## config.mk

```make
export PLATFORM = asap7
export DESIGN_NAME = i2s_rx_stream_arbiter
export DESIGN_NICKNAME = d
export VERILOG_FILES = /design/src/rtl/i2s_rx_stream_arbiter.sv
export SDC_FILE = /design/constraint.sdc
export NUM_CORES = 1
export LEC_CHECK = 0
export ABC_AREA = 1
export ABC_CLOCK_PERIOD_IN_PS = 595
export BUFFER_PORTS_ARGS = -buffer_cell BUFx2_ASAP7_75t_R
export CORE_UTILIZATION = 59
export CORNER = WC
export DETAILED_ROUTE_END_ITERATION = 6
export PLACE_DENSITY_LB_ADDON = 0.15
export SETUP_SLACK_MARGIN = 30.0
export SKIP_LAST_GASP = 1
export SLEW_MARGIN = 20
export SYNTH_ARGS = -nofsm -noshare
export SYNTH_HDL_FRONTEND = slang
export SYNTH_SLANG_ARGS = --single-unit
```

## constraint.sdc

```tcl
# times in ps, capacitances in fF
create_clock -name clk_i -period 595 [get_ports clk_i]
set_clock_uncertainty 5 [all_clocks]
set_input_delay 119 -clock clk_i [delete_from_list [all_inputs] [get_ports clk_i]]
set_output_delay 119 -clock clk_i [all_outputs]
set_load 0.5 [all_outputs]
```

## src/rtl/i2s_rx_stream_arbiter.sv

```systemverilog
// ---------------------------------------------------------------------------
// i2s_rx_stream_arbiter
//
// Shares the single uDMA RX stream between the two I2S RX channel sample
// streams. It sits after the sck-to-system-clock CDC FIFOs, so everything here
// runs on the system clock. At most one input sample is granted per cycle into
// a registered output stage. Each forwarded sample is tagged with its source
// channel and counted in a saturating per-source counter.
//
// Ports:
//   clk_i        system clock, rising edge
//   rstn_i       asynchronous active-low reset
//   cfg_en_i     arbiter enable; low stops new grants, the output still drains
//   cfg_mode_i   00 ch0 only, 01 ch1 only, 10 round-robin, 11 strict alternate
//   cfg_clr_i    single-cycle pulse that clears both sample counters
//   in0_*        ch0 sample stream (valid/ready handshake)
//   in1_*        ch1 sample stream (valid/ready handshake)
//   out_data_o   registered sample to the uDMA
//   out_src_o    source of out_data_o (0 = ch0, 1 = ch1)
//   out_valid_o  output sample valid; held until out_ready_i
//   out_ready_i  uDMA accepts the output sample
//   stat_cnt0_o  saturating count of samples forwarded from ch0
//   stat_cnt1_o  saturating count of samples forwarded from ch1
//   busy_o       equals out_valid_o
// ---------------------------------------------------------------------------
`timescale 1ns/1ps

module i2s_rx_stream_arbiter #(
    parameter int DATA_W = 32,
    parameter int CNT_W  = 16
) (
    input  logic              clk_i,
    input  logic              rstn_i,
    input  logic              cfg_en_i,
    input  logic [1:0]        cfg_mode_i,
    input  logic              cfg_clr_i,
    input  logic [DATA_W-1:0] in0_data_i,
    input  logic              in0_valid_i,
    output logic              in0_ready_o,
    input  logic [DATA_W-1:0] in1_data_i,
    input  logic              in1_valid_i,
    output logic              in1_ready_o,
    output logic [DATA_W-1:0] out_data_o,
    output logic              out_src_o,
    output logic              out_valid_o,
    input  logic              out_ready_i,
    output logic [CNT_W-1:0]  stat_cnt0_o,
    output logic [CNT_W-1:0]  stat_cnt1_o,
    output logic              busy_o
);

    typedef enum logic [1:0] {
        MODE_CH0 = 2'b00,
        MODE_CH1 = 2'b01,
        MODE_RR  = 2'b10,
        MODE_ALT = 2'b11
    } mode_e;

    localparam logic [CNT_W-1:0] CNT_MAX = '1;

    mode_e             mode;
    logic              s_slot;
    logic              grant0;
    logic              grant1;
    logic              xfer0;
    logic              xfer1;

    logic              out_valid_q;
    logic [DATA_W-1:0] out_data_q;
    logic              out_src_q;
    logic              r_last;
    logic              r_expect;
    logic [CNT_W-1:0]  cnt0_q;
    logic [CNT_W-1:0]  cnt1_q;

    assign mode = mode_e'(cfg_mode_i);

    // The output register can take a new sample when it is empty or when
    // its current sample leaves this cycle, giving one sample per cycle.
    assign s_slot = ~out_valid_q | out_ready_i;

    // Source selection. Round-robin only consults r_last when both channels
    // compete; strict alternation stalls the non-expected channel even if it
    // is valid so that stereo pairs stay interleaved ch0, ch1, ch0, ...
    always_comb begin
        grant0 = 1'b0;
        grant1 = 1'b0;
        case (mode)
            MODE_CH0: grant0 = in0_valid_i;
            MODE_CH1: grant1 = in1_valid_i;
            MODE_RR: begin
                if (in0_valid_i && in1_valid_i) begin
                    grant0 = r_last;
                    grant1 = ~r_last;
                end else begin
                    grant0 = in0_valid_i;
                    grant1 = in1_valid_i;
                end
            end
            MODE_ALT: begin
                grant0 = ~r_expect & in0_valid_i;
                grant1 = r_expect & in1_valid_i;
            end
            default: begin
                grant0 = 1'b0;
                grant1 = 1'b0;
            end
        endcase
    end

    assign in0_ready_o = cfg_en_i & s_slot & grant0;
    assign in1_ready_o = cfg_en_i & s_slot & grant1;

    assign xfer0 = in0_valid_i & in0_ready_o;
    assign xfer1 = in1_valid_i & in1_ready_o;

    // Output register: reload on any input transfer (also when the previous
    // sample leaves in the same edge), otherwise drop valid once accepted.
    // Data and source hold their last value after the sample drains.
    always_ff @(posedge clk_i or negedge rstn_i) begin
        if (!rstn_i) begin
            out_valid_q <= 1'b0;
            out_data_q  <= '0;
            out_src_q   <= 1'b0;
        end else if (xfer0 || xfer1) begin
            out_valid_q <= 1'b1;
            out_data_q  <= xfer1 ? in1_data_i : in0_data_i;
            out_src_q   <= xfer1;
        end else if (out_ready_i) begin
            out_valid_q <= 1'b0;
        end
    end

    // Arbitration pointers. While disabled they are pinned so that every
    // re-enable starts with ch0. Each pointer only moves on transfers made
    // in the mode that owns it; a mode change does not reset them.
    always_ff @(posedge clk_i or negedge rstn_i) begin
        if (!rstn_i) begin
            r_last   <= 1'b1;
            r_expect <= 1'b0;
        end else if (!cfg_en_i) begin
            r_last   <= 1'b1;
            r_expect <= 1'b0;
        end else begin
            if (mode == MODE_RR && (xfer0 || xfer1)) begin
                r_last <= xfer1;
            end
            if (mode == MODE_ALT && (xfer0 || xfer1)) begin
                r_expect <= ~r_expect;
            end
        end
    end

    // Per-source sample counters. They stick at all-ones instead of
    // wrapping, and a clear pulse wins over a same-cycle increment.
    always_ff @(posedge clk_i or negedge rstn_i) begin
        if (!rstn_i) begin
            cnt0_q <= '0;
            cnt1_q <= '0;
        end else if (cfg_clr_i) begin
            cnt0_q <= '0;
            cnt1_q <= '0;
        end else begin
            if (xfer0 && cnt0_q != CNT_MAX) begin
                cnt0_q <= cnt0_q + 1'b1;
            end
            if (xfer1 && cnt1_q != CNT_MAX) begin
                cnt1_q <= cnt1_q + 1'b1;
            end
        end
    end

    assign out_valid_o = out_valid_q;
    assign out_data_o  = out_data_q;
    assign out_src_o   = out_src_q;
    assign busy_o      = out_valid_q;
    assign stat_cnt0_o = cnt0_q;
    assign stat_cnt1_o = cnt1_q;

endmodule

```

==> summary.log, run 1 <==
qor: global_route.grtUsageTotal 0.107
qor: clock_tree.tritoncts_num_sinks 68
qor: global_route.grt_start_max_net_pins 46
qor: worst_hold_path.min-delay-start out_ready_i
qor: power.powerDensity 3270 nW/um^2
qor: floorplanning.rows 39
qor: clock_tree.num_cts_buffers 9
qor: yosys.synthDominantCellAreaShare 0.379
qor: floorplanning.die-area 162 um^2
qor: run.drv_cap 0
qor: drt.first_pass_iters 2
qor: worst_hold_path.hold_path_depth 2
qor: yosys.share_of_synthesized_area_occupied_by_flip_flops_and_latches 0.379
qor: placement.globalplace.congestion 0.557
qor: clock_tree.clock_path_buffers 2
qor: cells_and_area.layout.filler_cells 638
qor: cells_and_area.multi_input_area 35.5 um^2
qor: cells_and_area.sequential_area 25.8 um^2
qor: global_route.number_of_global_route_vias_before_repair 5081
qor: yosys.postSynthRegisterBits 68
qor: cells_and_area.final_core_util 0.741
qor: setup_path.r2r_setup_slack 123 ps
qor: timing.final_cycle_share 0.899
qor: setup_path.critical_path.reg2reg.startpoint busy_o
qor: worst_hold_path.worst_hold_path_type input port to flop
qor: timing.layout_setup_ws 59.8 ps
qor: setup_path.setup.worst_path.start busy_o
qor: clock_tree.cts.htree.levels 3
qor: floorplanning.initial_core_utilization 0.605
qor: cells_and_area.nets_finish 802
qor: setup_path.reg2regPathDepth 7
qor: global_route.grt_first_pass_wirelength 2290 um
qor: setup_path.required 471 ps
qor: clock_tree.clk_transition_reported_paths 31 ps
qor: clock_tree.cts-resized-gates 0
qor: cells_and_area.layout-area-overhead-vs-synth 22.6%
qor: drt.num_vias 5159
qor: timing.grt_setup_unrepaired no
qor: yosys.ys.warnings.count 1
qor: setup_path.terminus_of_the_critical_flop_to_flop_path out_data_o[19]
qor: drt.drt.antenna.violating_nets 0
qor: setup_path.worst-path-max-fanout 13
qor: yosys.syn_area 68.1 um^2
qor: drt.first_iter_violations 81
qor: yosys.synth_cell_type_count 29
qor: power.irDropWorstVdd 2.57 mV
qor: cells_and_area.post-route-cell-area 83.5 um^2
qor: placement.detailed_place_hpwl 1070 um
qor: timing.tightestPinTransition 226 ps
qor: timing.min_period 535 ps
qor: floorplanning.floorplan.die.width 12.7 um
qor: cells_and_area.drive_above_1_share 0.332
qor: timing.setup_viol 0
qor: timing.final_hold_viol_count 0
qor: floorplanning.design.core.area 113 um^2
qor: setup_path.critPathKind flop to output port
qor: drt.detail_route.drc_violations 0
qor: clock_tree.clk_latency 92 ps
qor: global_route.gr-total-overflow 0
qor: power.cellLeakagePower 0.836 uW
qor: floorplanning.vertical_die_dimension 12.7 um
qor: timing.timing.fmax 1.87 GHz
qor: drt.drt_wl_total 1380 um
qor: timing.slew_viol_final 0
qor: timing.setup_total_negative_slack 0 ps
qor: timing.slew-limit-headroom 0.293
qor: clock_tree.clock-root-buffer BUFx4_ASAP7_75t_R
qor: yosys.post_synth_main_area_contributors DFFASRHQNx1_ASAP7_75t_R 38%, AOI21x1_ASAP7_75t_R 13%, NAND2x1_ASAP7_75t_R 7.2%, AND2x2_ASAP7_75t_R 5.9%, OAI21x1_ASAP7_75t_R 5.8%
qor: setup_path.cp.arrival 411 ps
qor: status.status complete, no violations
qor: drt.avgViaCountPerCell 6.35
qor: drt.wl_per_cell 1.70 um
qor: placement.port_buffers 141
qor: worst_hold_path.hold-path-endpoint busy_o
qor: clock_tree.postCtsSetupRepairBufs 0
qor: setup_path.critical_path.startpoint_type flop
qor: yosys.netlist_instances 525
qor: yosys.synth_area_leader_cell DFFASRHQNx1_ASAP7_75t_R
qor: setup_path.endpoint_kind output port
qor: placement.pre_cts_slack 93.8 ps
qor: floorplanning.io-pin-count 142
qor: clock_tree.hold_buffers 0
qor: clock_tree.cts_tree done
qor: yosys.syn_avg_cell_area 0.130 um^2
qor: placement.postPlaceCellArea 81.6 um^2
qor: cells_and_area.antenna_cells_inserted 0
-- cell type report --
type                       instances  area share
clock buffer                      14      0.0210
clock inverter                     2     0.00192
inverter                          83      0.0451
multi-input combinational        348       0.425
sequential                        68       0.309
tap                               78      0.0272
tie                               68      0.0356
timing repair buffer             151       0.135
-- critical path, cell delays in order, from the launching register on --
cell and delay (ps):
DFFASRHQNx1_ASAP7_75t_R 115, OAI21x1_ASAP7_75t_R 43, NOR2x1_ASAP7_75t_R 36, INVx1_ASAP7_75t_R 28, NOR2x2_ASAP7_75t_R 49, BUFx2_ASAP7_75t_R 49
-- power breakdown --
group	switching [uW]	internal, uW	total (uW)	leakage (uW)
clock	38.2	43.5	81.7	0.0334
combinational	42.7	40.5	83.9	0.649
sequential	8.55	98.5	107	0.153
total	89.4	183	273	0.836
-- stage by stage --
stage / power [uW] / instances / hold WS, ps
6_report: 273 / 812 / 37.9
2_1_floorplan: 166 / 592 / 71.2
3_5_place_dp: 194 / 796 / 89.5
3_3_place_gp: 192 / 796 / 87.5
5_1_grt: 283 / 812 / 32.1
4_1_cts: 274 / 812 / 36.1
-- cells by family after synthesis --
family                    after synthesis  share of synthesized area
and+or+nand+nor                       214                      0.296
buffers and inverters                 108                     0.0994
DFF                                    68                      0.379
AOI/OAI and AO/OA                     132                      0.221
xor gates and xnor gates                2                    0.00471
other                                   1                   0.000642
-- worst max-delay path by stage --
| stage | depth (start not counted) | endpoint | slack, ps |
|---|---|---|---|
| after floorplan | 7 | in1_ready_o | 159 |
| after global placement | 9 | out_data_o[18] | 101 |
| after detailed placement | 9 | out_data_o[19] | 94 |
| after CTS | 5 | in1_ready_o | 58 |
| after global routing | 5 | in1_ready_o | 39 |
| final | 5 | in1_ready_o | 60 |
-- flip-flops by register name, summed over array words and instances (netlist names) --
name / flops
out_data_o: 32
out_src_o: 1
r_last: 1
busy_o: 1
r_expect: 1
stat_cnt0_o: 16
stat_cnt1_o: 16
-- placed cells by master, fill, tap and decap left out, drive strengths merged --
cell type / instances
BUF: 165
INV: 85
AOI21: 77
DFFASRHQN: 68
TIEHI: 68
NAND2: 62
NOR2: 55
AND2: 47
AND3: 40
OAI21: 34
AO21: 13
OA21: 6
NAND3: 5
OR3: 3
AND4: 2
XOR2: 2
AOI211: 2
-- routing by layer --
| layer | vias up | wire [um] | track usage |
|---|---|---|---|
| M1 | 1995 | - | - |
| M2 | 2753 | 482 | 0.231 |
| M3 | 321 | 705 | 0.224 |
| M4 | 90 | 132 | 0.0291 |
| M5 | 0 | 63 | 0.0396 |
| M6 | 0 | 0 | 0 |
| M7 | - | 0 | 0 |
-- Yosys cell counts --
master                   instances
INVx4_ASAP7_75t_R                1
AND4x1_ASAP7_75t_R               2
BUFx12f_ASAP7_75t_R              5
TIEHIx1_ASAP7_75t_R              1
XOR2x2_ASAP7_75t_R               2
OAI21x1_ASAP7_75t_R             34
AND3x1_ASAP7_75t_R              39
NOR2x2_ASAP7_75t_R              10
BUFx3_ASAP7_75t_R                5
INVx1_ASAP7_75t_R               79
INVx2_ASAP7_75t_R                2
AND3x2_ASAP7_75t_R               1
BUFx4f_ASAP7_75t_R               2
AO21x1_ASAP7_75t_R              12
AND2x2_ASAP7_75t_R              46
NAND2x2_ASAP7_75t_R              6
AO21x2_ASAP7_75t_R               1
AND2x4_ASAP7_75t_R               1
AOI21x1_ASAP7_75t_R             77
NAND2x1_ASAP7_75t_R             56
AOI211x1_ASAP7_75t_R             2
OA21x2_ASAP7_75t_R               6
NAND3x1_ASAP7_75t_R              5
INVx5_ASAP7_75t_R                1
DFFASRHQNx1_ASAP7_75t_R         68
BUFx6f_ASAP7_75t_R               1
BUFx2_ASAP7_75t_R               12
NOR2x1_ASAP7_75t_R              45
OR3x1_ASAP7_75t_R                3
(Power assumes the default switching activity.)
==> run 2, diff against run 1 <==
--- a/config.mk
+++ b/config.mk
@@ -11,7 +11,7 @@
 export CORE_UTILIZATION = 59
 export CORNER = WC
 export DETAILED_ROUTE_END_ITERATION = 6
-export PLACE_DENSITY_LB_ADDON = 0.15
+export PLACE_DENSITY = 0.88
 export SETUP_SLACK_MARGIN = 30.0
 export SKIP_LAST_GASP = 1
 export SLEW_MARGIN = 20
==> summary.log, run 2 (synthesis results as in run 1) <==
qor: cells_and_area.drive_above_1_share 0.332
qor: global_route.grt_start_max_net_pins 49
qor: clock_tree.num_cts_buffers 9
qor: cells_and_area.sequential_area 25.8 um^2
qor: clock_tree.cts_tree done
qor: timing.slew-limit-headroom 0.258
qor: clock_tree.cts.htree.levels 3
qor: setup_path.worst_path_largest_cell_delay 115 ps
qor: setup_path.required 471 ps
qor: timing.timing.fmax 1.83 GHz
qor: floorplanning.initial_core_utilization 0.605
qor: drt.drt.antenna.violating_nets 0
qor: floorplanning.vertical_die_dimension 12.7 um
qor: timing.tightestPinTransition 238 ps
qor: floorplanning.floorplan.die.width 12.7 um
qor: setup_path.endpoint_kind output port
qor: setup_path.timing.critical_path.cells OAI21x1, AOI21x1, NAND2x2, INVx5, BUFx2
qor: cells_and_area.layout.filler_cells 617
qor: cells_and_area.antenna_cells_inserted 0
qor: floorplanning.io-pin-count 142
qor: setup_path.critical_path.reg2reg.startpoint busy_o
qor: timing.setup_viol 0
qor: setup_path.setup.worst_path.start busy_o
qor: clock_tree.clk_latency 90 ps
qor: drt.first_pass_iters 4
qor: timing.grt_setup_unrepaired no
qor: setup_path.r2r_setup_slack 102 ps
qor: clock_tree.clk_transition_reported_paths 34 ps
qor: timing.final_hold_viol_count 0
qor: clock_tree.cts-resized-gates 0
qor: power.irDropWorstVdd 2.24 mV
qor: run.drv_cap 0
qor: setup_path.critPathKind flop to output port
qor: cells_and_area.multi_input_area 35.5 um^2
qor: global_route.number_of_global_route_vias_before_repair 5099
qor: drt.num_vias 5166
qor: cells_and_area.final_cell_mix 146 x BUFx2_ASAP7_75t_R, 79 x INVx1_ASAP7_75t_R, 77 x AOI21x1_ASAP7_75t_R
qor: timing.min_period 546 ps
qor: power.powerDensity 3290 nW/um^2
qor: clock_tree.hold_buffers 0
qor: placement.port_buffers 141
qor: setup_path.cp.arrival 422 ps
qor: floorplanning.design.core.area 113 um^2
qor: setup_path.critical_path.endpoint in0_ready_o
qor: drt.avgViaCountPerCell 6.36
qor: global_route.grt_first_pass_wirelength 2330 um
qor: global_route.grtUsageTotal 0.108
qor: setup_path.reg2regPathDepth 8
qor: cells_and_area.nets_finish 802
qor: setup_path.crit_cells 5
qor: global_route.gr-total-overflow 0
qor: clock_tree.clock_path_buffers 2
qor: floorplanning.die-area 162 um^2
qor: cells_and_area.layout_commonest_cell BUFx2_ASAP7_75t_R
qor: timing.final_cycle_share 0.917
qor: setup_path.worst_path_max_delay_cell DFFASRHQNx1_ASAP7_75t_R
qor: clock_tree.clock-root-buffer BUFx4_ASAP7_75t_R
qor: placement.globalplace.congestion 0.532
qor: setup_path.worst-path-max-fanout 15
qor: cells_and_area.layout-area-overhead-vs-synth 22.5%
qor: drt.wl_per_cell 1.74 um
qor: worst_hold_path.worst_hold_path_type input port to flop
qor: timing.setup_total_negative_slack 0 ps
qor: timing.timing.hold.ws 37.6 ps
qor: cells_and_area.largest_reg_flops 32
qor: drt.first_iter_violations 67
qor: placement.detailed_place_hpwl 1090 um
qor: setup_path.terminus_of_the_critical_flop_to_flop_path stat_cnt1_o[13]
qor: clock_tree.tritoncts_num_sinks 68
qor: clock_tree.postCtsSetupRepairBufs 0
qor: floorplanning.rows 39
qor: drt.drt_wl_total 1410 um
qor: timing.slew_viol_final 0
qor: drt.detail_route.drc_violations 0
qor: status.status complete, no violations
qor: power.cellLeakagePower 0.831 uW
qor: setup_path.critical_path.startpoint_type flop
qor: setup_path.cpLargestDelayFamily flip-flops
qor: setup_path.cp_num_buf_inv 2
## run 2: how the worst min path moves through the flow
stage | start | cells after the start | end | slack (ps)
after detailed placement | stat_cnt0_o[15] | 1 | stat_cnt0_o[15] | 88
after global placement | stat_cnt0_o[11] | 1 | stat_cnt0_o[11] | 87
after CTS | out_ready_i | 2 | busy_o | 37
after global routing | out_ready_i | 2 | busy_o | 32
after floorplan | rstn_i | 0 | r_last | 71
final | out_ready_i | 2 | busy_o | 38
## run 2: power breakdown
part | internal (uW) | total, uW | leakage, uW | switching (uW)
registers | 98.5 | 107 | 0.153 | 8.81
clock network | 46.5 | 84.0 | 0.0354 | 37.5
logic | 40.2 | 83.2 | 0.642 | 42.4
total | 185 | 275 | 0.831 | 88.7
## run 2: through the flow
step,instances,area [um^2],setup WS [ps],power [uW],util
2_1_floorplan,592,71.0,159,166,-
3_3_place_gp,796,81.4,82.0,191,0.723
3_5_place_dp,796,81.4,74.8,193,0.723
4_1_cts,812,83.4,46.3,276,0.741
5_1_grt,812,83.4,30.2,286,0.741
6_report,812,83.4,49.4,275,0.741
## run 2: metal layers
layer,global-route usage,vias to the layer above,wire length [um]
M1,-,1995,-
M2,0.226,2699,461
M3,0.228,385,709
M4,0.0337,87,167
M5,0.0429,0,73
M6,0,0,0
M7,0,-,0
## run 2: cell type report
type	count	share of cell area
clock buffer	14	0.0222
clock inverter	2	0.00175
inverter	83	0.0451
multi-input combinational	348	0.426
sequential	68	0.309
tap	78	0.0273
tie	68	0.0357
timing repair buffer	151	0.133
==> run 3, diff against run 2 <==
--- a/config.mk
+++ b/config.mk
@@ -13,6 +13,7 @@
 export DETAILED_ROUTE_END_ITERATION = 6
 export PLACE_DENSITY = 0.88
 export SETUP_SLACK_MARGIN = 30.0
+export SKIP_CTS_REPAIR_TIMING = 1
 export SKIP_LAST_GASP = 1
 export SLEW_MARGIN = 20
 export SYNTH_ARGS = -nofsm -noshare
==> constraint.sdc (replaced) <==
# times in ps, capacitances in fF
create_clock -name clk_i -period 595 [get_ports clk_i]
set_clock_uncertainty 5 [all_clocks]
set_input_delay 59.5 -clock clk_i [delete_from_list [all_inputs] [get_ports clk_i]]
set_output_delay 59.5 -clock clk_i [all_outputs]
set_load 0.5 [all_outputs]
==> summary.log, run 3 (synthesis results as in run 1) <==
qor: setup_path.reg2regPathDepth 8
qor: power.design_power_total 274 uW
qor: global_route.grtUsageTotal 0.104
qor: placement.globalplace.congestion 0.551
qor: timing.setup_viol 0
qor: clock_tree.cts_tree done
qor: drt.detail_route.drc_violations 0
qor: setup_path.cp.arrival 478 ps
qor: cells_and_area.layout-area-overhead-vs-synth 26.8%
qor: clock_tree.cts.htree.levels 3
qor: floorplanning.floorplan.die.width 12.7 um
qor: timing.tightestPinTransition 171 ps
qor: floorplanning.design.core.area 113 um^2
qor: power.cellLeakagePower 0.873 uW
qor: clock_tree.clk_latency 90 ps
qor: timing.timing.hold.ws 16.7 ps
qor: timing.setup_total_negative_slack 0 ps
qor: clock_tree.num_cts_buffers 9
qor: clock_tree.tritoncts_num_sinks 68
qor: drt.wl_m2 485 um
qor: floorplanning.rows 39
qor: timing.final_cycle_share 0.912
qor: drt.wl_per_cell 1.70 um
qor: drt.first_iter_violations 48
qor: worst_hold_path.hold_path_depth 4
qor: cells_and_area.nets_finish 839
qor: drt.drt.antenna.violating_nets 0
qor: timing.final_hold_viol_count 0
qor: status.status complete, no violations
qor: cells_and_area.largest_reg_flops 32
qor: setup_path.required 531 ps
qor: drt.avgViaCountPerCell 6.35
qor: global_route.grt_first_pass_wirelength 2240 um
qor: drt.num_vias 5387
qor: worst_hold_path.worst_hold_path_type input port to flop
qor: global_route.gr-total-overflow 0
qor: cells_and_area.layout.filler_cells 559
qor: floorplanning.die-area 162 um^2
qor: drt.first_pass_iters 2
qor: cells_and_area.layout_commonest_cell BUFx2_ASAP7_75t_R
qor: floorplanning.io-pin-count 142
qor: cells_and_area.antenna_cells_inserted 0
qor: drt.routed-wl-m3 724 um
qor: power.irDropWorstVdd 2.21 mV
qor: timing.timing.fmax 1.84 GHz
qor: setup_path.worst-path-max-fanout 34
qor: run.drv_cap 0
qor: placement.port_buffers 141
qor: floorplanning.initial_core_utilization 0.605
qor: cells_and_area.final_cell_mix 183 x BUFx2_ASAP7_75t_R, 79 x INVx1_ASAP7_75t_R, 77 x AOI21x1_ASAP7_75t_R
qor: clock_tree.clock_path_buffers 2
qor: drt.drt_wl_total 1440 um
qor: placement.detailed_place_hpwl 1060 um
qor: setup_path.endpoint_kind output port
qor: power.powerDensity 3170 nW/um^2
qor: global_route.grt_start_max_net_pins 50
qor: timing.min_period 543 ps
qor: clock_tree.clock-root-buffer BUFx4_ASAP7_75t_R
qor: cells_and_area.drive_above_1_share 0.364
qor: floorplanning.vertical_die_dimension 12.7 um
qor: timing.slew-limit-headroom 0.467
qor: timing.grt_setup_unrepaired no
qor: global_route.number_of_global_route_vias_before_repair 4916
qor: timing.slew_viol_final 0
qor: setup_path.critPathKind flop to output port
qor: drt.routed-wl-m4 154 um
qor: clock_tree.clk_transition_reported_paths 32 ps
qor: setup_path.critical_path.startpoint_type flop
-- run 3: metrics by stage --
stage	cells	util	cell area (um^2)	setup slack (ps)
4_1_cts	808	0.737	83.0	36.9
3_3_place_gp	793	0.721	81.2	140
3_5_place_dp	793	0.721	81.2	130
5_1_grt	848	0.767	86.4	32.7
2_1_floorplan	592	-	71.0	183
6_report	848	0.767	86.4	52.3
-- run 3: power by group --
group / internal, uW / leakage (uW) / total [uW] / switching (uW)
Clock: 43.5 / 0.0318 / 78.4 / 34.9
Combinational: 43.4 / 0.688 / 88.2 / 44.1
Sequential: 98.6 / 0.153 / 107 / 8.34
Total: 186 / 0.873 / 274 / 87.3
-- run 3: path summary, 6_finish.rpt --
kind / startpoint / slack, ps / endpoint
hold reg to reg: busy_o / 88 / busy_o
setup reg to reg: busy_o / 113 / stat_cnt1_o[10]
min in group asynchronous: rstn_i / 26 / out_data_o[21]
setup / recovery: busy_o / 52 / in1_ready_o
max in group asynchronous: rstn_i / 418 / stat_cnt0_o[11]
hold / removal: in0_data_i[7] / 17 / out_data_o[7]
-- run 3: final cells by class --
class                           instances  area (um^2)  share of cell area
Multi-Input combinational cell        348         35.5               0.411
Sequential cell                        68         25.8               0.298
Timing Repair Buffer                  188         14.2               0.165
Inverter                               83         3.76              0.0436
Tie cell                               68         2.97              0.0344
Tap cell                               78         2.27              0.0263
Clock buffer                           15         1.82              0.0211
-- run 3: routing by layer --
| layer | global-route usage | vias to the layer above | part of all wire |
|---|---|---|---|
| M1 | - | 2068 | - |
| M2 | 0.232 | 2845 | 0.34 |
| M3 | 0.205 | 383 | 0.50 |
| M4 | 0.0293 | 89 | 0.11 |
| M5 | 0.0459 | 2 | 0.052 |
| M6 | 0 | 0 | 0 |
| M7 | 0 | - | 0 |
-- run 3: critical path: stages (launching register included) --
cell and delay, ps:
DFFASRHQNx1_ASAP7_75t_R 114, OAI21x1_ASAP7_75t_R 41, NOR2x1_ASAP7_75t_R 35, INVx1_ASAP7_75t_R 28, NOR2x2_ASAP7_75t_R 34, BUFx4f_ASAP7_75t_R 69, BUFx2_ASAP7_75t_R 54
